Note: the PDK is modified. The flow below ran on ASAP7 with modified .lib files, in which the cells' delays, pin capacitances and power were randomly rescaled. The results are therefore not those of the original ASAP7. The other PDK files (.lef, .gds, wire RC) are unchanged.

**src/rtl/reg_writeback_pkg.sv**
```systemverilog
// Shared definitions for the register writeback stage: bus widths, queue depth
// and the {addr,data} layout of one pending register write.
package reg_writeback_pkg;

  localparam int DATA_BUS_WIDTH    = 24;
  localparam int REGFILE_ADDR_BITS = 4;
  localparam int WB_ENTRY_BITS     = REGFILE_ADDR_BITS + DATA_BUS_WIDTH;
  localparam int WB_DEPTH          = 4;

  // One pending register write, addr in the upper bits.
  typedef struct packed {
    logic [REGFILE_ADDR_BITS-1:0] addr;
    logic [DATA_BUS_WIDTH-1:0]    data;
  } wb_entry_t;

  function automatic wb_entry_t make_entry(input logic [REGFILE_ADDR_BITS-1:0] addr,
                                           input logic [DATA_BUS_WIDTH-1:0]    data);
    wb_entry_t e;
    e.addr = addr;
    e.data = data;
    return e;
  endfunction

endpackage

```
**src/rtl/reg_writeback_wb_fifo.sv**
```systemverilog
// Circular buffer taking up to two pushes and one pop per cycle.
// push0 is always stored ahead of push1 so that slot order equals program order.
// The raw entry array and read pointer are exported so the parent can search
// pending writes; only the count oldest entries starting at rd_ptr are live.
module reg_writeback_wb_fifo
  import reg_writeback_pkg::*;
#(
  parameter int DEPTH = WB_DEPTH,
  localparam int PTR_W = $clog2(DEPTH),
  localparam int CNT_W = PTR_W + 1
) (
  input  logic             clk,
  input  logic             rst,
  input  logic             push0_i,
  input  wb_entry_t        entry0_i,
  input  logic             push1_i,
  input  wb_entry_t        entry1_i,
  input  logic             pop_i,
  output wb_entry_t        head_o,
  output logic [PTR_W-1:0] rd_ptr_o,
  output logic [CNT_W-1:0] count_o,
  output wb_entry_t        entries_o [DEPTH]
);

  wb_entry_t        mem_q [DEPTH];
  logic [PTR_W-1:0] wr_ptr_q, wr_ptr_d;
  logic [PTR_W-1:0] rd_ptr_q, rd_ptr_d;
  logic [CNT_W-1:0] count_q, count_d;
  logic [PTR_W-1:0] slot1;
  logic [1:0]       n_push;

  // Pointer and occupancy next-state; pointers wrap naturally at DEPTH (power of two).
  always_comb begin
    n_push   = {1'b0, push0_i} + {1'b0, push1_i};
    slot1    = push0_i ? (wr_ptr_q + PTR_W'(1)) : wr_ptr_q;
    wr_ptr_d = wr_ptr_q + PTR_W'(n_push);
    rd_ptr_d = pop_i ? (rd_ptr_q + PTR_W'(1)) : rd_ptr_q;
    count_d  = count_q + CNT_W'(n_push) - CNT_W'(pop_i);
  end

  // Pointer and count registers.
  always_ff @(posedge clk) begin
    if (rst) begin
      wr_ptr_q <= '0;
      rd_ptr_q <= '0;
      count_q  <= '0;
    end else begin
      wr_ptr_q <= wr_ptr_d;
      rd_ptr_q <= rd_ptr_d;
      count_q  <= count_d;
    end
  end

  // Entry storage; contents outside the live window are don't-care, so no reset.
  always_ff @(posedge clk) begin
    if (push0_i) mem_q[wr_ptr_q] <= entry0_i;
    if (push1_i) mem_q[slot1]    <= entry1_i;
  end

  assign head_o    = mem_q[rd_ptr_q];
  assign rd_ptr_o  = rd_ptr_q;
  assign count_o   = count_q;
  assign entries_o = mem_q;

endmodule

```
**src/rtl/reg_writeback.sv**
```systemverilog
// Writeback stage in front of the register file.
// Load and ALU results arrive on valid/ready ports and are queued, then drained
// one per cycle into the regfile write port (which commits on the following negedge).
// Handshake: a result transfers on a posedge where valid && ready; ready depends only
// on the registered queue count (and, for ALU, on ld_valid) and never on this cycle's drain.
// Optional feature macro WB_BYPASS_EN: when defined, byp_hit/byp_data return the
// youngest pending value for byp_addr; when undefined they are tied to 0.
module reg_writeback
  import reg_writeback_pkg::*;
#(
  parameter int DEPTH = WB_DEPTH,
  localparam int PTR_W = $clog2(DEPTH),
  localparam int CNT_W = PTR_W + 1
) (
  input  logic                         clk,
  input  logic                         rst,
  input  logic                         ld_valid,
  output logic                         ld_ready,
  input  logic [REGFILE_ADDR_BITS-1:0] ld_addr,
  input  logic [DATA_BUS_WIDTH-1:0]    ld_data,
  input  logic                         alu_valid,
  output logic                         alu_ready,
  input  logic [REGFILE_ADDR_BITS-1:0] alu_addr,
  input  logic [DATA_BUS_WIDTH-1:0]    alu_data,
  input  logic                         wb_hold,
  output logic                         write_enable,
  output logic [REGFILE_ADDR_BITS-1:0] write_addr,
  output logic [DATA_BUS_WIDTH-1:0]    write_data,
  output logic                         wb_busy,
  input  logic [REGFILE_ADDR_BITS-1:0] byp_addr,
  output logic                         byp_hit,
  output logic [DATA_BUS_WIDTH-1:0]    byp_data
);

  logic [CNT_W-1:0]             count;
  logic [PTR_W-1:0]             rd_ptr;
  wb_entry_t                    head;
  wb_entry_t                    entries [DEPTH];
  logic                         ld_push, alu_push, pop;
  logic                         we_q;
  logic [REGFILE_ADDR_BITS-1:0] addr_q;
  logic [DATA_BUS_WIDTH-1:0]    data_q;

  // Readiness, r0 filter and drain decision. An r0 result still handshakes but is
  // never queued because the regfile hardwires r0. ALU only gets the last free slot
  // when no load competes for it.
  always_comb begin
    ld_ready  = (count <= CNT_W'(DEPTH - 1));
    alu_ready = (count <= CNT_W'(DEPTH - 2)) ||
                (!ld_valid && (count <= CNT_W'(DEPTH - 1)));
    ld_push   = ld_valid  && ld_ready  && (ld_addr  != '0);
    alu_push  = alu_valid && alu_ready && (alu_addr != '0);
    pop       = !wb_hold && (count != '0);
  end

  reg_writeback_wb_fifo #(.DEPTH(DEPTH)) u_fifo (
    .clk       (clk),
    .rst       (rst),
    .push0_i   (ld_push),
    .entry0_i  (make_entry(ld_addr, ld_data)),
    .push1_i   (alu_push),
    .entry1_i  (make_entry(alu_addr, alu_data)),
    .pop_i     (pop),
    .head_o    (head),
    .rd_ptr_o  (rd_ptr),
    .count_o   (count),
    .entries_o (entries)
  );

  // Regfile write-port register: pulses write_enable on a pop, otherwise holds addr/data.
  always_ff @(posedge clk) begin
    if (rst) begin
      we_q   <= 1'b0;
      addr_q <= '0;
      data_q <= '0;
    end else begin
      we_q <= pop;
      if (pop) begin
        addr_q <= head.addr;
        data_q <= head.data;
      end
    end
  end

  assign write_enable = we_q;
  assign write_addr   = addr_q;
  assign write_data   = data_q;
  assign wb_busy      = (count != '0) || we_q;

`ifdef WB_BYPASS_EN
  logic [PTR_W-1:0] idx;

  // Youngest-match search: the in-flight write is oldest, then queue entries from
  // head to tail, so a later match overrides an earlier one.
  always_comb begin
    byp_hit  = 1'b0;
    byp_data = '0;
    idx      = '0;
    if (byp_addr != '0) begin
      if (we_q && (addr_q == byp_addr)) begin
        byp_hit  = 1'b1;
        byp_data = data_q;
      end
      for (int k = 0; k < DEPTH; k++) begin
        idx = rd_ptr + PTR_W'(k);
        if ((k < int'(count)) && (entries[idx].addr == byp_addr)) begin
          byp_hit  = 1'b1;
          byp_data = entries[idx].data;
        end
      end
    end
  end
`else
  logic unused_byp;

  // No bypass: consumers stall on wb_busy. Fold the search inputs into a sink.
  always_comb begin
    unused_byp = (^byp_addr) ^ (^rd_ptr);
    for (int k = 0; k < DEPTH; k++) begin
      unused_byp = unused_byp ^ (^entries[k]);
    end
  end

  assign byp_hit  = 1'b0;
  assign byp_data = '0;
`endif

endmodule
```
**config.mk**
```make
export PLATFORM = asap7
export DESIGN_NAME = reg_writeback
export DESIGN_NICKNAME = d
export VERILOG_FILES = /design/src/rtl/reg_writeback_pkg.sv /design/src/rtl/reg_writeback_wb_fifo.sv /design/src/rtl/reg_writeback.sv
export SDC_FILE = /design/constraint.sdc
export NUM_CORES = 1
export LEC_CHECK = 0
export ABC_AREA = 1
export BC_NLDM_LIB_FILES = /design/modified/asap7sc7p5t_AO_RVT_FF_nldm_211120.lib /design/modified/asap7sc7p5t_INVBUF_RVT_FF_nldm_220122.lib /design/modified/asap7sc7p5t_OA_RVT_FF_nldm_211120.lib /design/modified/asap7sc7p5t_SIMPLE_RVT_FF_nldm_211120.lib /design/modified/asap7sc7p5t_SEQ_RVT_FF_nldm_220123.lib
export BUFFER_PORTS_ARGS = -buffer_cell BUFx2_ASAP7_75t_R
export CORE_MARGIN = 1
export CORE_UTILIZATION = 51
export CORNER = BC
export CTS_BUF_LIST = BUFx8_ASAP7_75t_R
export DETAILED_ROUTE_END_ITERATION = 7
export HOLD_SLACK_MARGIN = 8.0
export PLACE_DENSITY = 0.79
export SYNTH_ARGS = -nofsm -noshare
export SYNTH_HDL_FRONTEND = slang
export SYNTH_SLANG_ARGS = --single-unit
```
**constraint.sdc**
```tcl
# times in ps, capacitances in fF
create_clock -name clk -period 220 [get_ports clk]
set_input_delay 44 -clock clk [delete_from_list [all_inputs] [get_ports clk]]
set_output_delay 44 -clock clk [all_outputs]
set_load 1 [all_outputs]
```
**asap7_excerpts/config.mk**
```make
# From asap7/config.mk (excerpt)
# The design's config.mk overrides what is set with ?=.
export DONT_USE_CELLS          = *x1p*_ASAP7* *xp*_ASAP7*
export DONT_USE_CELLS          += SDF* ICG*
export IO_PLACER_H             ?= M4
export IO_PLACER_V             ?= M5
export PLACE_DENSITY ?= 0.60
export MIN_ROUTING_LAYER       ?= M2
export MIN_CLK_ROUTING_LAYER   ?= M4
export MAX_ROUTING_LAYER       ?= M7
```
**asap7_excerpts/tech.lef**
```lef
# From asap7/lef/asap7_tech_1x_201209.lef (excerpt)
LAYER M1
  TYPE ROUTING ;
  DIRECTION VERTICAL ;
  PITCH 0.036 ;
  WIDTH 0.018 ;
END M1
LAYER M2
  TYPE ROUTING ;
  DIRECTION HORIZONTAL ;
  WIDTH 0.018 ;
  PITCH 0.045 0.036 ;
END M2
LAYER M3
  TYPE ROUTING ;
  DIRECTION VERTICAL ;
  PITCH 0.036 ;
  WIDTH 0.018 ;
END M3
LAYER M4
  TYPE ROUTING ;
  DIRECTION HORIZONTAL ;
  PITCH 0.048 ;
  WIDTH 0.024 ;
END M4
LAYER M5
  TYPE ROUTING ;
  DIRECTION VERTICAL ;
  PITCH 0.048 ;
  WIDTH 0.024 ;
END M5
LAYER M6
  TYPE ROUTING ;
  DIRECTION HORIZONTAL ;
  PITCH 0.064 ;
  WIDTH 0.032 ;
END M6
LAYER M7
  TYPE ROUTING ;
  DIRECTION VERTICAL ;
  PITCH 0.064 ;
  WIDTH 0.032 ;
  TYPE ROUTING ;
  DIRECTION VERTICAL ;
END M7
# From asap7/lef/asap7sc7p5t_28_R_1x_220121a.lef (excerpt)
SITE asap7sc7p5t
  CLASS CORE ;
  SIZE 0.054 BY 0.270 ;
END asap7sc7p5t
```
**asap7_excerpts/setRC.tcl**
```tcl
# From asap7/setRC.tcl (excerpt)
# Resistance in kohm and capacitance in fF, per um of wire. Final timing uses extracted values instead.
set_layer_rc -layer M2 -resistance 4.62311E-02 -capacitance 1.84542E-01
set_layer_rc -layer M3 -resistance 3.63251E-02 -capacitance 1.53955E-01
set_layer_rc -layer M4 -resistance 2.03083E-02 -capacitance 1.89434E-01
set_layer_rc -layer M5 -resistance 1.93005E-02 -capacitance 1.71593E-01
set_layer_rc -layer M6 -resistance 1.18619E-02 -capacitance 1.76146E-01
set_layer_rc -layer M7 -resistance 1.25311E-02 -capacitance 1.47030E-01
set_wire_rc -signal -resistance 3.23151E-02 -capacitance 1.73323E-01
set_wire_rc -clock -resistance 5.13971E-02 -capacitance 1.44549E-01
```
**asap7_excerpts/modified/cells.lib**
```liberty
/* modified .lib: these are not the original PDK's values */
/* An excerpt, not the whole library; the values are the modified ones that the flow read. It holds,
   for a selection of cell families, the type with the most total area after synthesis (run 1). It
   also covers part of the worst setup path after layout (run 1). Some of that path's arcs have
   their delay table, with only the index points near the path's slews and loads. Further tables are
   examples, with their first few index points only. All files have the units and conditions of the
   first. Other cells, attributes and tables are omitted. */
/* /design/modified/asap7sc7p5t_AO_RVT_FF_nldm_211120.lib (modified) */
library (asap7sc7p5t_AO_RVT_FF_nldm_211120) {
  delay_model : table_lookup;
  capacitive_load_unit (1,ff);
  leakage_power_unit : "1pW";
  time_unit : "1ps";
  voltage_unit : "1V";
  input_threshold_pct_fall : 50;
  input_threshold_pct_rise : 50;
  nom_voltage : 0.77;
  output_threshold_pct_fall : 50;
  output_threshold_pct_rise : 50;
  slew_lower_threshold_pct_fall : 10;
  slew_lower_threshold_pct_rise : 10;
  slew_upper_threshold_pct_fall : 90;
  slew_upper_threshold_pct_rise : 90;
  lu_table_template (delay_template_7x7_x1) {
    variable_1 : input_net_transition;
    variable_2 : total_output_net_capacitance;
  }
  cell (AO21x1_ASAP7_75t_R) {
    area : 0.08748;
    leakage_power () {
      value : 131.224;
    }
    pin (Y) {
      direction : output;
      function : "(A1 * A2) + (B)";
      max_capacitance : 46.08;
      timing () {
        related_pin : "A1";
        timing_sense : positive_unate;
        timing_type : combinational;
        cell_rise (delay_template_7x7_x1) {
          index_1 ("5, 10");
          index_2 ("0.72, 1.44");
          values ( \
            "16.1202, 19.094", \
            "17.268, 20.2467" \
          );
        }
      }
    }
    pin (A1) {
      direction : input;
      capacitance : 0.465006;
    }
    pin (A2) {
      direction : input;
      capacitance : 0.47563;
    }
    pin (B) {
      direction : input;
      capacitance : 0.475847;
    }
  }
}
/* /design/modified/asap7sc7p5t_INVBUF_RVT_FF_nldm_220122.lib (modified) */
library (asap7sc7p5t_INVBUF_RVT_FF_nldm_211120) {
  lu_table_template (delay_template_7x7_x1) {
    variable_1 : input_net_transition;
    variable_2 : total_output_net_capacitance;
  }
  cell (BUFx2_ASAP7_75t_R) {
    area : 0.0729;
    leakage_power () {
      value : 106.984;
    }
    pin (Y) {
      direction : output;
      function : "A";
      max_capacitance : 92.16;
    }
    pin (A) {
      direction : input;
      capacitance : 0.461634;
    }
  }
  cell (BUFx6f_ASAP7_75t_R) {
    area : 0.1458;
    pin (Y) {
      direction : output;
      function : "A";
      max_capacitance : 184.32;
      timing () {
        related_pin : "A";
        timing_sense : positive_unate;
        timing_type : combinational;
        cell_fall (delay_template_7x7_x1) {
          index_1 ("10, 20, 40, 80");
          index_2 ("23.04, 46.08");
          values ( \
            "24.1789, 34.0699", \
            "27.4395, 37.3567", \
            "32.5066, 42.4585", \
            "39.7083, 49.6968" \
          );
        }
      }
    }
    pin (A) {
      direction : input;
      capacitance : 1.06653;
    }
  }
  cell (INVx1_ASAP7_75t_R) {
    area : 0.04374;
    leakage_power () {
      value : 34.5732;
    }
    pin (Y) {
      direction : output;
      function : "!A";
      max_capacitance : 46.08;
    }
    pin (A) {
      direction : input;
      capacitance : 0.540136;
    }
  }
  cell (INVx4_ASAP7_75t_R) {
    area : 0.08748;
    pin (Y) {
      direction : output;
      function : "!A";
      max_capacitance : 184.32;
      timing () {
        related_pin : "A";
        timing_sense : negative_unate;
        timing_type : combinational;
        cell_fall (delay_template_7x7_x1) {
          index_1 ("20, 40");
          index_2 ("5.76, 11.52, 23.04");
          values ( \
            "10.0438, 14.4227, 21.4398", \
            "12.8505, 18.6943, 27.4858" \
          );
        }
      }
    }
    pin (A) {
      direction : input;
      capacitance : 2.04871;
    }
  }
}
/* /design/modified/asap7sc7p5t_OA_RVT_FF_nldm_211120.lib (modified) */
library (asap7sc7p5t_OA_RVT_FF_nldm_211120) {
  lu_table_template (delay_template_7x7_x1) {
    variable_1 : input_net_transition;
    variable_2 : total_output_net_capacitance;
  }
  power_lut_template (power_template_7x7_x1) {
    variable_1 : input_transition_time;
    variable_2 : total_output_net_capacitance;
  }
  cell (OAI21x1_ASAP7_75t_R) {
    area : 0.11664;
    leakage_power () {
      value : 76.0069;
    }
    pin (Y) {
      direction : output;
      function : "(!A1 * !A2) + (!B)";
      max_capacitance : 46.08;
      timing () {
        related_pin : "A1";
        timing_sense : negative_unate;
        timing_type : combinational;
        cell_rise (delay_template_7x7_x1) {
          index_1 ("5, 10");
          index_2 ("0.72, 1.44");
          values ( \
            "9.37764, 11.7342", \
            "11.2293, 13.5489" \
          );
        }
      }
      internal_power () {
        related_pin : "B";
        when : "(!A1 * A2)";
        rise_power (power_template_7x7_x1) {
          index_1 ("5, 10, 20");
          index_2 ("0.72, 1.44");
          values ( \
            "0.493164, 0.5027", \
            "0.481739, 0.487494", \
            "0.481876, 0.486243" \
          );
        }
      }
    }
    pin (A1) {
      direction : input;
      capacitance : 1.01615;
    }
    pin (A2) {
      direction : input;
      capacitance : 0.884714;
    }
    pin (B) {
      direction : input;
      capacitance : 1.13069;
    }
  }
}
/* /design/modified/asap7sc7p5t_SIMPLE_RVT_FF_nldm_211120.lib (modified) */
library (asap7sc7p5t_SIMPLE_RVT_FF_nldm_250407) {
  lu_table_template (delay_template_7x7) {
    variable_1 : input_net_transition;
    variable_2 : total_output_net_capacitance;
  }
  power_lut_template (power_template_7x7) {
    variable_1 : input_transition_time;
    variable_2 : total_output_net_capacitance;
  }
  cell (AND3x1_ASAP7_75t_R) {
    area : 0.08748;
    cell_leakage_power : 50.2962;
    leakage_power () {
      value : 50.2962;
    }
    pin (Y) {
      direction : output;
      function : "(A * B * C)";
      max_capacitance : 46.08;
      timing () {
        related_pin : "A";
        timing_sense : positive_unate;
        timing_type : combinational;
        cell_rise (delay_template_7x7) {
          index_1 ("5, 10, 20");
          index_2 ("0.72, 1.44, 2.88");
          values ( \
            "17.3172, 20.1316, 24.9375", \
            "18.6977, 21.4965, 26.295", \
            "21.4343, 24.2478, 29.0614" \
          );
        }
      }
    }
    pin (A) {
      direction : input;
      capacitance : 0.692521;
    }
    pin (B) {
      direction : input;
      capacitance : 0.649194;
    }
    pin (C) {
      direction : input;
      capacitance : 0.684142;
    }
  }
  cell (FAx1_ASAP7_75t_R) {
    area : 0.20412;
    cell_leakage_power : 157.064;
    leakage_power () {
      value : 157.064;
    }
    pin (CON) {
      direction : output;
      function : "(!A * !B) + (!A * !CI) + (!B * !CI)";
      max_capacitance : 46.08;
      timing () {
        related_pin : "A";
        timing_sense : negative_unate;
        timing_type : combinational;
        cell_rise (delay_template_7x7) {
          index_1 ("5, 10, 20");
          index_2 ("0.72, 1.44, 2.88");
          values ( \
            "15.8721, 20.1434, 28.5921", \
            "17.4025, 21.6881, 30.1618", \
            "20.2019, 24.4873, 32.9824" \
          );
        }
      }
    }
    pin (SN) {
      direction : output;
      function : "(A * B * !CI) + (A * !B * CI) + (!A * B * CI) + (!A * !B * !CI)";
      max_capacitance : 46.08;
    }
    pin (A) {
      direction : input;
      capacitance : 1.96155;
    }
    pin (B) {
      direction : input;
      capacitance : 2.1523;
    }
    pin (CI) {
      direction : input;
      capacitance : 1.58524;
    }
  }
  cell (NAND2x1_ASAP7_75t_R) {
    area : 0.08748;
    cell_leakage_power : 67.181;
    leakage_power () {
      value : 67.181;
    }
    pin (Y) {
      direction : output;
      function : "(!A) + (!B)";
      max_capacitance : 46.08;
      timing () {
        related_pin : "A";
        timing_sense : negative_unate;
        timing_type : combinational;
        cell_fall (delay_template_7x7) {
          index_1 ("10, 20");
          index_2 ("1.44, 2.88");
          values ( \
            "6.96318, 9.4911", \
            "8.1194, 11.0048" \
          );
        }
      }
      internal_power () {
        related_pin : "B";
        rise_power (power_template_7x7) {
          index_1 ("5, 10, 20");
          index_2 ("0.72, 1.44");
          values ( \
            "0.202014, 0.220866", \
            "0.184248, 0.200605", \
            "0.177968, 0.187753" \
          );
        }
      }
    }
    pin (A) {
      direction : input;
      capacitance : 0.927923;
    }
    pin (B) {
      direction : input;
      capacitance : 0.929273;
    }
  }
  cell (NOR2x1_ASAP7_75t_R) {
    area : 0.08748;
    cell_leakage_power : 69.7268;
    leakage_power () {
      value : 69.7268;
    }
    pin (Y) {
      direction : output;
      function : "(!A * !B)";
      max_capacitance : 46.08;
      timing () {
        related_pin : "A";
        timing_sense : negative_unate;
        timing_type : combinational;
        cell_rise (delay_template_7x7) {
          index_1 ("10, 20, 40");
          index_2 ("1.44, 2.88, 5.76");
          values ( \
            "10.1703, 13.9646, 21.4518", \
            "12.1577, 16.3737, 23.9309", \
            "14.861, 19.9051, 28.5093" \
          );
        }
      }
    }
    pin (A) {
      direction : input;
      capacitance : 1.18749;
    }
    pin (B) {
      direction : input;
      capacitance : 1.20357;
    }
  }
  cell (OR4x1_ASAP7_75t_R) {
    area : 0.10206;
    cell_leakage_power : 68.973;
    leakage_power () {
      value : 68.973;
    }
    pin (Y) {
      direction : output;
      function : "(A) + (B) + (C) + (D)";
      max_capacitance : 46.08;
      timing () {
        related_pin : "A";
        timing_sense : positive_unate;
        timing_type : combinational;
        cell_rise (delay_template_7x7) {
          index_1 ("5, 10");
          index_2 ("0.72, 1.44, 2.88");
          values ( \
            "8.9615, 10.8118, 14.2819", \
            "10.2419, 12.0945, 15.5747" \
          );
        }
      }
    }
    pin (A) {
      direction : input;
      capacitance : 0.624084;
    }
    pin (B) {
      direction : input;
      capacitance : 0.582963;
    }
    pin (C) {
      direction : input;
      capacitance : 0.581717;
    }
    pin (D) {
      direction : input;
      capacitance : 0.598921;
    }
  }
  cell (TIELOx1_ASAP7_75t_R) {
    area : 0.04374;
    cell_leakage_power : 1.06099;
    leakage_power () {
      value : 1.06099;
    }
    pin (L) {
      direction : output;
      function : "0";
    }
  }
  cell (XOR2x2_ASAP7_75t_R) {
    area : 0.16038;
    cell_leakage_power : 162.452;
    leakage_power () {
      value : 162.452;
    }
    pin (Y) {
      direction : output;
      function : "(A * !B) + (!A * B)";
      max_capacitance : 92.16;
      timing () {
        related_pin : "A";
        timing_sense : non_unate;
        timing_type : combinational;
        cell_rise (delay_template_7x7) {
          index_1 ("5, 10");
          index_2 ("1.44, 2.88, 5.76");
          values ( \
            "20.6544, 22.966, 26.901", \
            "21.9664, 24.2817, 28.2159" \
          );
        }
      }
    }
    pin (A) {
      direction : input;
      capacitance : 1.07549;
    }
    pin (B) {
      direction : input;
      capacitance : 1.16828;
    }
  }
}
/* /design/modified/asap7sc7p5t_SEQ_RVT_FF_nldm_220123.lib (modified) */
library (asap7sc7p5t_SEQ_RVT_FF_nldm_220123) {
  lu_table_template (delay_template_7x7) {
    variable_1 : input_net_transition;
    variable_2 : total_output_net_capacitance;
  }
  power_lut_template (passive_power_template_7x1) {
    variable_1 : input_transition_time;
  }
  cell (DFFHQNx1_ASAP7_75t_R) {
    area : 0.2916;
    leakage_power () {
      value : 177.824;
    }
    pin (QN) {
      direction : output;
      function : "IQN";
      max_capacitance : 46.08;
      timing () {
        related_pin : "CLK";
        timing_sense : non_unate;
        timing_type : rising_edge;
        cell_fall (delay_template_7x7) {
          index_1 ("5, 10, 20");
          index_2 ("2.88, 5.76");
          values ( \
            "44.4751, 53.9553", \
            "46.1117, 55.5908", \
            "49.0112, 58.4935" \
          );
        }
      }
    }
    pin (CLK) {
      direction : input;
      capacitance : 0.448929;
      internal_power () {
        when : "(!D * !QN)";
        fall_power (passive_power_template_7x1) {
          index_1 ("5, 10, 20");
          values ( \
            "0.744537, 0.738527, 0.733178" \
          );
        }
      }
    }
    pin (D) {
      direction : input;
      capacitance : 0.534361;
    }
    ff (IQN,IQNN) {
      clocked_on : "CLK";
      next_state : "!D";
    }
  }
}
```
# results with the modified .lib
# Yosys cells after proc, flatten, opt, wreduce, memory -nomap -nowiden
# Cells that the tools add are included.
# word_totals
regBits,148
inputBits,65
out_inout_bits,57
# op_classes
n_addsub,6
order_cmp,7
n_mux,12
bitwise,3
n_reduce_logical,15
# op_table
operator,n
bitwise mux 112 bit,2
2-to-1 mux 112 bit,2
demux 28 bit (select 2 bit),2
2-to-1 mux 28 bit,4
binary-select mux 28 bit (select 2 bit),1
greater-or-equal comparator 3 bit (second input constant),3
inverter 2 -> 3 bit,3
logical AND 1 bit,8
nonzero test 4 bit,2
less-or-equal comparator 3 x 2 -> 1 bit (second input constant),2
less-than comparator 3 x 1 -> 1 bit (second input constant),2
adder 2 x 1 -> 2 bit (second input constant),2
adder 3 x 2 -> 3 bit,1
nonzero test 3 bit,1
subtractor 3 x 1 -> 3 bit,1
adder 1 x 1 -> 2 bit,1
adder 2 bit,1
logical NOT 1 bit,2
logical OR 1 bit,2
2-to-1 mux 2 bit,1

# Longest topological paths before layout
# Gate-level depths: netlist (run 1).
# depth
ltp_word,11
ltp_mapped,13
mapped_depth_nobuf,11

# Cells and area by module
# From an unflattened synthesis (run 1), not the netlist that was laid out.
# hier_totals
cells_unflattened,1412
area_unflattened_um2,164.244
# modules_own_cells
mod,instances,cells_per_inst,area_each_um2
reg_writeback_wb_fifo,1,1154,135.798
reg_writeback,1,258,28.446

# Worst setup path after synthesis (run 1)
# No wires, ideal clock.
# synth_timing
path_kind,register to register
startpoint,"reg u_fifo.count_q[2], in the netlist u_fifo.count_o[2]"
endpoint,"reg u_fifo.count_q[1], in the netlist u_fifo.count_o[1]"
setup_ps,16.4
arrival_ps,193.1
required_time_ps,203.6
setup_slack_ps,10.5
stages_incl_launch_ff,12
period_less_slack_ps,209.5
cell_sequence,DFFHQNx1 > NAND2x1 > INVx1 > NAND2x1 > NAND2x1 > INVx1 > NAND2x1 > OAI21x1 > INVx1 > NOR2x1 > FAx1 > NOR2x1
# synth_between
elab_chain_len,8
elab_cells_between_ends,13
# synth_lines
element,line_no,rtl
start: declaration,reg_writeback_wb_fifo.sv:28,"logic [CNT_W-1:0] count_q, count_d;"
start signal: assignment,reg_writeback_wb_fifo.sv:50,count_q <= count_d;
less-or-equal comparator 3 x 2 -> 1 bit,"reg_writeback.sv:48, reg_writeback.sv:50",
logical AND 1 bit,reg_writeback.sv:50,(!ld_valid && (count <= CNT_W'(DEPTH - 1)));
logical OR 1 bit,reg_writeback.sv:49,alu_ready = (count <= CNT_W'(DEPTH - 2)) ||
logical AND 1 bit (2 in series),reg_writeback.sv:52,alu_push = alu_valid && alu_ready && (alu_addr != '0);
adder 1 x 1 -> 2 bit,reg_writeback_wb_fifo.sv:34,"n_push = {1'b0, push0_i} + {1'b0, push1_i};"
adder 3 x 2 -> 3 bit,reg_writeback_wb_fifo.sv:38,count_d = count_q + CNT_W'(n_push) - CNT_W'(pop_i);
subtractor 3 x 1 -> 3 bit *,reg_writeback_wb_fifo.sv:38,
# Every way passes the cells marked *; elsewhere a longest branch is shown, timed or not.
# A chain may end at the register's enable or synchronous reset.

# Worst setup path in the final report (run 1)
# layout_timing
startpoint,"reg u_fifo.count_q[0], in the netlist u_fifo.count_o[0]"
endpoint,reg u_fifo.mem_q (netlist bit u_fifo.entries_o[36])
# layout_between
elab_chain_len,11
elab_cells_between_ends,18
# layout_lines
element,line_no,rtl
less-or-equal comparator 3 x 2 -> 1 bit,"reg_writeback.sv:48, reg_writeback.sv:50",
logical AND 1 bit (2 in series),reg_writeback.sv:51,ld_push = ld_valid && ld_ready && (ld_addr != '0);
2-to-1 mux 2 bit,reg_writeback_wb_fifo.sv:35,slot1 = push0_i ? (wr_ptr_q + PTR_W'(1)) : wr_ptr_q;
inverter 2 -> 3 bit (not written as such),reg_writeback_wb_fifo.sv:57,if (push1_i) mem_q[slot1] <= entry1_i;
greater-or-equal comparator 3 bit (not written as such) / less-than comparator 3 x 1 -> 1 bit (equally long branches),reg_writeback_wb_fifo.sv:57,
logical AND 1 bit (not written as such),reg_writeback_wb_fifo.sv:57,
2-to-1 mux 28 bit (not written as such),reg_writeback_wb_fifo.sv:57,
demux 28 bit (select 2 bit),reg_writeback_wb_fifo.sv:57,
bitwise mux 112 bit,reg_writeback_wb_fifo.sv:57,
2-to-1 mux 112 bit *,reg_writeback_wb_fifo.sv:57,
end signal: indexed assignment,reg_writeback_wb_fifo.sv:56,if (push0_i) mem_q[wr_ptr_q] <= entry0_i;
end signal: indexed assignment,reg_writeback_wb_fifo.sv:57,
end: declaration,reg_writeback_wb_fifo.sv:25,wb_entry_t mem_q [DEPTH];
# Marked as above.

# Use of the excerpt's cells after synthesis (run 1)
# synth_cells_by_type
cell_type,n,area_um2
DFFHQNx1,148,43.157
NAND2x1,308,26.944
OAI21x1,86,10.031
AO21x1,112,9.798
INVx1,211,9.229
OR4x1,56,5.715
BUFx2,77,5.613
BUFx6f,19,2.770
NOR2x1,12,1.050
XOR2x2,6,0.962
FAx1,1,0.204
AND3x1,1,0.087
INVx4,1,0.087
TIELOx1,1,0.044
types not in the excerpt (13),263,41.378
total,1302,157.070

# Slew, load and delay along the final worst setup path (run 1)
# Loads are pin plus wire capacitance. Wire resistance can move a delay away from a plain table lookup.
# layout_launch
path_kind,register to register
launch_clk_at_ps,49.7
# layout_arcs
cell_type,pins,edge_in_out,input_wire_delay_ps,input_slew_ps,fanout,load_cap_fF,cell_delay_ps
DFFHQNx1,CLK->QN,rise->fall,0.0,13.8,4,4.59,52.7
NOR2x1,A->Y,fall->rise,0.3,36.8,2,1.93,16.0
NAND2x1,B->Y,rise->fall,0.2,19.4,1,0.98,7.0
NAND2x1,B->Y,fall->rise,0.1,8.9,1,1.22,7.6
NOR2x1,A->Y,rise->fall,0.1,15.5,3,4.25,18.7
NAND2x2,A->Y,fall->rise,0.5,27.2,5,6.62,18.5
INVx4,A->Y,rise->fall,0.8,24.6,7,10.50,13.5
BUFx6f,A->Y,fall->fall,0.3,21.6,22,31.34,27.8
NAND3x1,A->Y,fall->rise,8.7,44.2,1,1.24,15.2
NAND2x1,A->Y,rise->fall,0.1,19.1,1,2.12,9.2
NAND2x2,B->Y,fall->rise,0.3,13.4,1,0.62,6.2
# layout_capture
arrival_ps,253.6
required_time_ps,260.4
setup_slack_ps,6.9

# results with the modified .lib
==> results of run 1 <==
## per-stage QoR
| step | power (W) | instance area, sq um |
|---|---|---|
| after floorplan | 0.00526 | 158 |
| after global placement | 0.00566 | 165 |
| after detailed placement | 0.00572 | 165 |
| after CTS | 0.00653 | 170 |
| after global routing | 0.00675 | 170 |
| final | 0.00653 | 170 |
## metal layers
| metal | global-route usage [%] | up-vias | wire length (microns) |
|---|---|---|---|
| M7 | 0 | - | 0 |
| M3 | 22.6 | 686 | 1670 |
| M4 | 2.54 | 94 | 370 |
| M5 | 2.42 | 0 | 88 |
| M1 | - | 4220 | - |
| M6 | 0 | 0 | 0 |
| M2 | 24.1 | 5858 | 1190 |
## how the worst max path moves through the flow
stage | start | to | depth (start not counted)
2_1_floorplan | u_fifo.count_o[2]$_SDFF_PP0_ | u_fifo.count_o[1]$_SDFF_PP0_ | 11
3_3_place_gp | ld_addr[1] | u_fifo.entries_o[35]$_DFF_P_ | 12
3_5_place_dp | ld_addr[1] | u_fifo.entries_o[36]$_DFF_P_ | 12
4_1_cts | u_fifo.count_o[2]$_SDFF_PP0_ | u_fifo.count_o[1]$_SDFF_PP0_ | 11
5_1_grt | u_fifo.count_o[0]$_SDFF_PP0_ | u_fifo.entries_o[36]$_DFF_P_ | 10
6_report | u_fifo.count_o[0]$_SDFF_PP0_ | u_fifo.entries_o[36]$_DFF_P_ | 10
## logic make-up (layout without fill, tap and decap cells)
group / count (synthesis) / in the layout
buf+inv: 336 / 409
fa+ha+maj: 1 / 1
flops: 148 / 148
compound gates: 233 / 233
other cells: 1 / 25
xor+xnor: 6 / 6
simple gates: 577 / 577
## cells in the mapped netlist
cell      number  area (sq um)
NAND2x1      308          26.9
INVx1        211          9.23
NAND3x1      149          23.9
DFFHQNx1     148          43.2
AO21x1       112          9.80
OAI21x1       86          10.0
BUFx2         77          5.61
OR4x1         56          5.72
OA21x2        30          3.06
NAND2x2       27          3.94
NAND3x2       21          6.12
BUFx6f        19          2.77
BUFx3         15          1.31
NOR2x1        12          1.05
XOR2x2         6         0.962
BUFx12f        5          1.31
AOI21x1        4         0.467
INVx2          4         0.233
BUFx4f         3         0.350
NOR2x2         2         0.292
AND3x1         1        0.0875
AOI221x1       1         0.204
BUFx4          1         0.102
FAx1           1         0.204
INVx4          1        0.0875
OR2x2          1        0.0875
TIELOx1        1        0.0437
## power by group
part           leakage [nW]  internal, W  switching [W]
clock network          4.28     0.000438       0.000395
logic                  86.4      0.00145        0.00209
registers              27.4      0.00195       0.000200
total                   118      0.00384        0.00269
## timing repair
item,4_1_cts,5_1_grt
setup buffers,0,0
gates resized for setup,0,0
hold endpoints to repair,1,0
hold buffers,1,0
## cell type report
type | count | area, sq um | share of cell area [%]
clock inverter | 15 | 1.78 | 1.05
multi-input combinational | 817 | 92.9 | 54.6
timing repair buffer | 161 | 15.1 | 8.85
clock buffer | 17 | 2.97 | 1.75
sequential | 148 | 43.2 | 25.4
tap | 128 | 3.73 | 2.19
tie | 25 | 1.09 | 0.642
inverter | 216 | 9.55 | 5.61
## worst max-delay path, stage by stage, from the launching register on
cell and delay, ps:
DFFHQNx1 53, NOR2x1 16, NAND2x1 7, NAND2x1 8, NOR2x1 19, NAND2x2 19
INVx4 13, BUFx6f 28, NAND3x1 15, NAND2x1 9, NAND2x2 6
## registers in the layout, indices dropped and copies added (netlist names)
| register | flops |
|---|---|
| u_fifo.wr_ptr_q | 2 |
| u_fifo.rd_ptr_o | 2 |
| u_fifo.entries_o | 112 |
| write_enable | 1 |
| u_fifo.count_o | 3 |
| write_addr | 4 |
| write_data | 24 |
==> impl_metrics.env, run 1 <==
export IMPL_post_route_util_pct=56.3
export IMPL_clock_skew_ps=4.04
export IMPL_ff2ff_path_depth=10
export IMPL_avgSynthCellArea_sq_um=0.121
export IMPL_syn_inst=1302
export IMPL_synthesis_area_sq_um=157
export IMPL_die_area_sq_um=382
export IMPL_synth_warnings=1
export IMPL_gp_congestion=0.572
export IMPL_n_antenna_cell=0
export IMPL_initial_core_util_pct=52.0
export IMPL_maxCapViolations=0
export IMPL_run_status="finished, final reports clean"
export IMPL_synth_compound_area_share_pct=15.0
export IMPL_final_cells=1527
export IMPL_final_common_cell="NAND2x1"
export IMPL_hold_path_class="input pin to flop"
export IMPL_maxSlewHeadroom_pct=67.0
export IMPL_cts_tree="built"
export IMPL_crit_required_ps=260
export IMPL_cts_clk_slew_worst_paths_ps=15
export IMPL_area_growth_pct=8.36
export IMPL_arrival_ps=254
export IMPL_first_iter_violations=190
export IMPL_rr_startpoint="u_fifo.count_o[0]$_SDFF_PP0_"
export IMPL_yosys_area_share_simple_pct=43.4
export IMPL_cellLeakagePower_nw=118
export IMPL_min_to="u_fifo.entries_o[20]$_DFF_P_"
export IMPL_path_class="flop to flop"
export IMPL_synth_cell_types=27
export IMPL_ys_ff_latch=148
export IMPL_clockBufferDepth=2
export IMPL_seq_area_frac_synth_pct=27.5
export IMPL_hold_slack_ps=11.7
export IMPL_drc=0
export IMPL_numClockSinks=148
export IMPL_fmax_mhz=4690
export IMPL_finalCriticalPeriod_ps=213
export IMPL_vias=10900
export IMPL_io_buffers=92
export IMPL_tns_ps=0
export IMPL_dp_hpwl_microns=2300
export IMPL_hold_path_startpoint="ld_data[20]"
export IMPL_nFillCells=1516
export IMPL_setup_violations=0
export IMPL_antenna_left=0
export IMPL_layout_common_cells="308 x NAND2x1, 211 x INVx1, 149 x NAND3x1"
export IMPL_ios=122
export IMPL_wl_per_cell_microns=2.18
export IMPL_regToRegSetupSlack_ps=7
export IMPL_h_tree_depth=4
export IMPL_rsz0062_at_grt="no"
export IMPL_cts_root_buf="BUFx8"
export IMPL_overflow=0
export IMPL_wirelength_microns=3320
export IMPL_power_density_nw_per_um2=38300
export IMPL_r2r_end="u_fifo.entries_o[36]$_DFF_P_"
export IMPL_detail_route_first_pass_iterations=5
export IMPL_synthXorXnorAreaFrac_pct=0.613
export IMPL_vias_per_cell=7.11
export IMPL_final_setup_worst_slack_ps=6.87
export IMPL_worst_pin_slew_ps=106
export IMPL_finalCritPeriodShare_pct=96.9
export IMPL_die_h_microns=19.5
export IMPL_slew_viol_final=0
export IMPL_dp_slack_ps=0.908
export IMPL_grt_usage_pct=10.7
export IMPL_placedCellCount=1494
export IMPL_fin_nets=1452
export IMPL_clk_latency_ps=50
export IMPL_die_x_microns=19.5
export IMPL_cp_max_fo=22
export IMPL_synth_comb_area_leader="simple AND/OR/NAND/NOR gates"
export IMPL_peakVddDrop_mv=15.9
export IMPL_drive_gt1_share_pct=20.4
export IMPL_end_kind="flop"
export IMPL_core_area_sq_um=302
export IMPL_cp_start_kind="flop"
export IMPL_rows=64
export IMPL_hold_viol_final=0
export IMPL_grt_max_degree=40
export IMPL_grt_pass1_vias=10400
export IMPL_hold_depth=3
export IMPL_grt_pass1_wl_microns=5220
export IMPL_synth_adder_area_share_pct=0.130
export IMPL_cts_made_buffers=17
No activity file was read; power rests on OpenSTA's default activity.
==> run 2, diff against run 1 <==
--- a/config.mk
+++ b/config.mk
@@ -15,6 +15,9 @@
 export DETAILED_ROUTE_END_ITERATION = 7
 export HOLD_SLACK_MARGIN = 8.0
 export PLACE_DENSITY = 0.79
+export REMOVE_ABC_BUFFERS = 1
 export SYNTH_ARGS = -nofsm -noshare
 export SYNTH_HDL_FRONTEND = slang
+export SYNTH_HIERARCHICAL = 1
+export SYNTH_MINIMUM_KEEP_SIZE = 0
 export SYNTH_SLANG_ARGS = --single-unit
# results with the modified .lib
==> impl_metrics.env, run 2 <==
export IMPL_run_status="finished, violations left"
export IMPL_violations="negative setup slack"
export IMPL_pwr_share_comb_pct=57.4
export IMPL_die_h_microns=19.9
export IMPL_layout_common_cells="341 x NAND2x1, 259 x INVx1, 203 x NAND3x1"
export IMPL_core_area_sq_um=319
export IMPL_initial_core_util_pct=51.6
export IMPL_peakVddDrop_mv=12.2
export IMPL_power_density_nw_per_um2=36900
export IMPL_drive_gt1_share_pct=20.6
export IMPL_finalCritPeriodShare_pct=111
export IMPL_vias=11800
export IMPL_maxSlewHeadroom_pct=66.8
export IMPL_netlist_top_cells_area="DFFHQNx1 26%, NAND3x1 20%, NAND2x1 18%"
export IMPL_critPathTopFamily="compound AO/OA/AOI/OAI gates"
export IMPL_grt_pass1_vias=11400
export IMPL_grt_pass1_wl_microns=5570
export IMPL_arrival_ps=287
export IMPL_avgSynthCellArea_sq_um=0.116
export IMPL_clockBufferDepth=2
export IMPL_cellLeakagePower_nw=137
export IMPL_die_area_sq_um=398
export IMPL_crit_required_ps=263
export IMPL_overflow=0
export IMPL_numClockSinks=148
export IMPL_cts_root_buf="BUFx8"
export IMPL_tns_ps=-503
export IMPL_hold_path_class="input pin to flop"
export IMPL_path_depth=13
export IMPL_finalCriticalPeriod_ps=244
export IMPL_fin_nets=1648
export IMPL_crit_top_cell="NAND2x1"
export IMPL_ff2ff_path_depth=13
export IMPL_synth_cell_types=29
export IMPL_end_kind="flop"
export IMPL_gp_congestion=0.553
export IMPL_internal_power_w=0.00410
export IMPL_first_iter_violations=234
export IMPL_async_flop_share_pct=0
export IMPL_placed_cell_area_sq_um=178
export IMPL_cp_slowest_cell="DFFHQNx1"
export IMPL_die_x_microns=19.9
export IMPL_path_class="flop to flop"
export IMPL_n_antenna_cell=0
export IMPL_setup_violations=87
export IMPL_worst_pin_slew_ps=106
export IMPL_clock_skew_ps=3.24
export IMPL_slew_viol_final=0
export IMPL_final_setup_worst_slack_ps=-23.8
export IMPL_crit_chain="INVx1 > NAND2x1 > OAI21x1 > NOR2x1 > BUFx6f > NAND2x2 > NAND2x1 > NAND2x1 > AO21x1 > FAx1 > XOR2x2 > AOI21x1 > OA21x2"
export IMPL_synth_common_cells="345 x NAND2x1, 263 x INVx1, 205 x NAND3x1"
export IMPL_multi_input_area_sq_um=98.5
export IMPL_cp_max_fo=3
export IMPL_yosysMostFrequentCell="NAND2x1"
export IMPL_cts_tree="built"
export IMPL_seq_power_share_pct=31.2
export IMPL_vias_per_cell=6.82
export IMPL_dp_hpwl_microns=2490
export IMPL_yosys_area_top_type_share_pct=26.3
export IMPL_largest_reg_flops=112
export IMPL_hold_depth=3
export IMPL_synth_top_area_cell="DFFHQNx1"
export IMPL_ios=122
export IMPL_area_growth_pct=14.5
export IMPL_clk_latency_ps=50
export IMPL_final_common_cell="NAND2x1"
export IMPL_pwr_share_clk_pct=11.4
export IMPL_synth_warnings=33
export IMPL_finish_instance_area_sq_um=188
export IMPL_rows=66
export IMPL_cts_made_buffers=17
export IMPL_ys_ff_latch=148
export IMPL_nFillCells=1574
export IMPL_grt_usage_pct=11.1
export IMPL_synth_flop_cell="DFFHQNx1"
export IMPL_grt_max_degree=47
export IMPL_rsz0062_at_grt="yes"
export IMPL_syn_inst=1412
export IMPL_wl_per_cell_microns=2.06
export IMPL_cp_start_kind="flop"
export IMPL_cts_clk_slew_worst_paths_ps=14
export IMPL_seq_area_frac_synth_pct=26.3
export IMPL_wirelength_microns=3560
export IMPL_drc=0
export IMPL_io_buffers=92
export IMPL_sw_frac_of_total_pct=40.9
export IMPL_maxCapViolations=0
export IMPL_h_tree_depth=4
export IMPL_fmax_mhz=4100
export IMPL_hold_viol_final=0
export IMPL_path_buf_inv=2
export IMPL_detail_route_first_pass_iterations=4
export IMPL_final_cells=1727
export IMPL_placedCellCount=1658
export IMPL_max_stage_delay_ps=43
export IMPL_synthesis_area_sq_um=164
export IMPL_seqCellArea_sq_um=43.2
export IMPL_antenna_left=0
export IMPL_switchingPower_w=0.00285
## run 2: final timing paths
path	from	endpoint	slack, ps
worst max-delay path	u_fifo/count_o[0]$_SDFF_PP0_	u_fifo/count_o[2]$_SDFF_PP0_	-24
worst min register to register	u_fifo/entries_o[21]$_DFF_P_	u_fifo/entries_o[21]$_DFF_P_	46
worst min-delay path	ld_data[23]	u_fifo/entries_o[23]$_DFF_P_	13
worst max register to register	u_fifo/count_o[0]$_SDFF_PP0_	u_fifo/count_o[2]$_SDFF_PP0_	-24
## run 2: cells by family after synthesis
| kind of cell | share of synthesized area (%) |
|---|---|
| compound gates | 11.5 |
| other cells | 0.0266 |
| fa+ha+maj | 0.124 |
| xor+xnor | 0.595 |
| flops | 26.3 |
| buf+inv | 14.1 |
| simple gates | 47.4 |
## run 2: area by class of cell
type / count / area share, %
clock buffer: 17 / 1.58
clock inverter: 15 / 0.527
inverter: 269 / 6.37
multi-input combinational: 874 / 52.4
sequential: 148 / 23.0
tap: 132 / 2.05
tie: 25 / 0.581
timing repair buffer: 247 / 13.6
## run 2: worst min-delay path, delay by kind of cell
kind	cells	cell delay (ps)
and+or+nand+nor	2	15
buffers and inverters	1	16
## run 2: per-stage QoR
stage | setup WS, ps | utilization, % | hold WS, ps | total power, W
after global placement | -43.3 | 55.8 | 45.3 | 0.00590
after CTS | -25.2 | 58.8 | 10.5 | 0.00690
after detailed placement | -47.2 | 55.8 | 45.5 | 0.00595
final | -23.8 | 59.1 | 12.6 | 0.00695
after global routing | -34.0 | 59.1 | 9.21 | 0.00719
after floorplan | -456 | - | 39.2 | 0.00512
## run 2: power by group through the flow
stage / logic (W) / registers, W / clock network (W)
floorplan: 0.00287 / 0.00225 / 0
global placement: 0.00370 / 0.00220 / 0
detailed placement: 0.00375 / 0.00220 / 0
CTS: 0.00394 / 0.00217 / 0.000794
global route: 0.00417 / 0.00219 / 0.000824
finish: 0.00399 / 0.00217 / 0.000789
## run 2: layer usage
| metal | GRT usage, % | part of all wire, % | wire, microns |
|---|---|---|---|
| M2 | 25.3 | 36 | 1290 |
| M3 | 23.0 | 50 | 1780 |
| M4 | 3.08 | 11 | 394 |
| M5 | 2.61 | 2.8 | 98 |
| M6 | 0 | 0 | 0 |
| M7 | 0 | 0 | 0 |
## run 2: what timing repair did
| item | in CTS | in global routing |
|---|---|---|
| hold endpoints to repair | 19 | 0 |
| pin swaps | 12 | 8 |
| gates resized for setup | 59 | 12 |
| setup buffers | 7 | 3 |
| hold buffers | 19 | 0 |
| setup endpoints to repair | 116 | 116 |
| gates cloned | 7 | 1 |
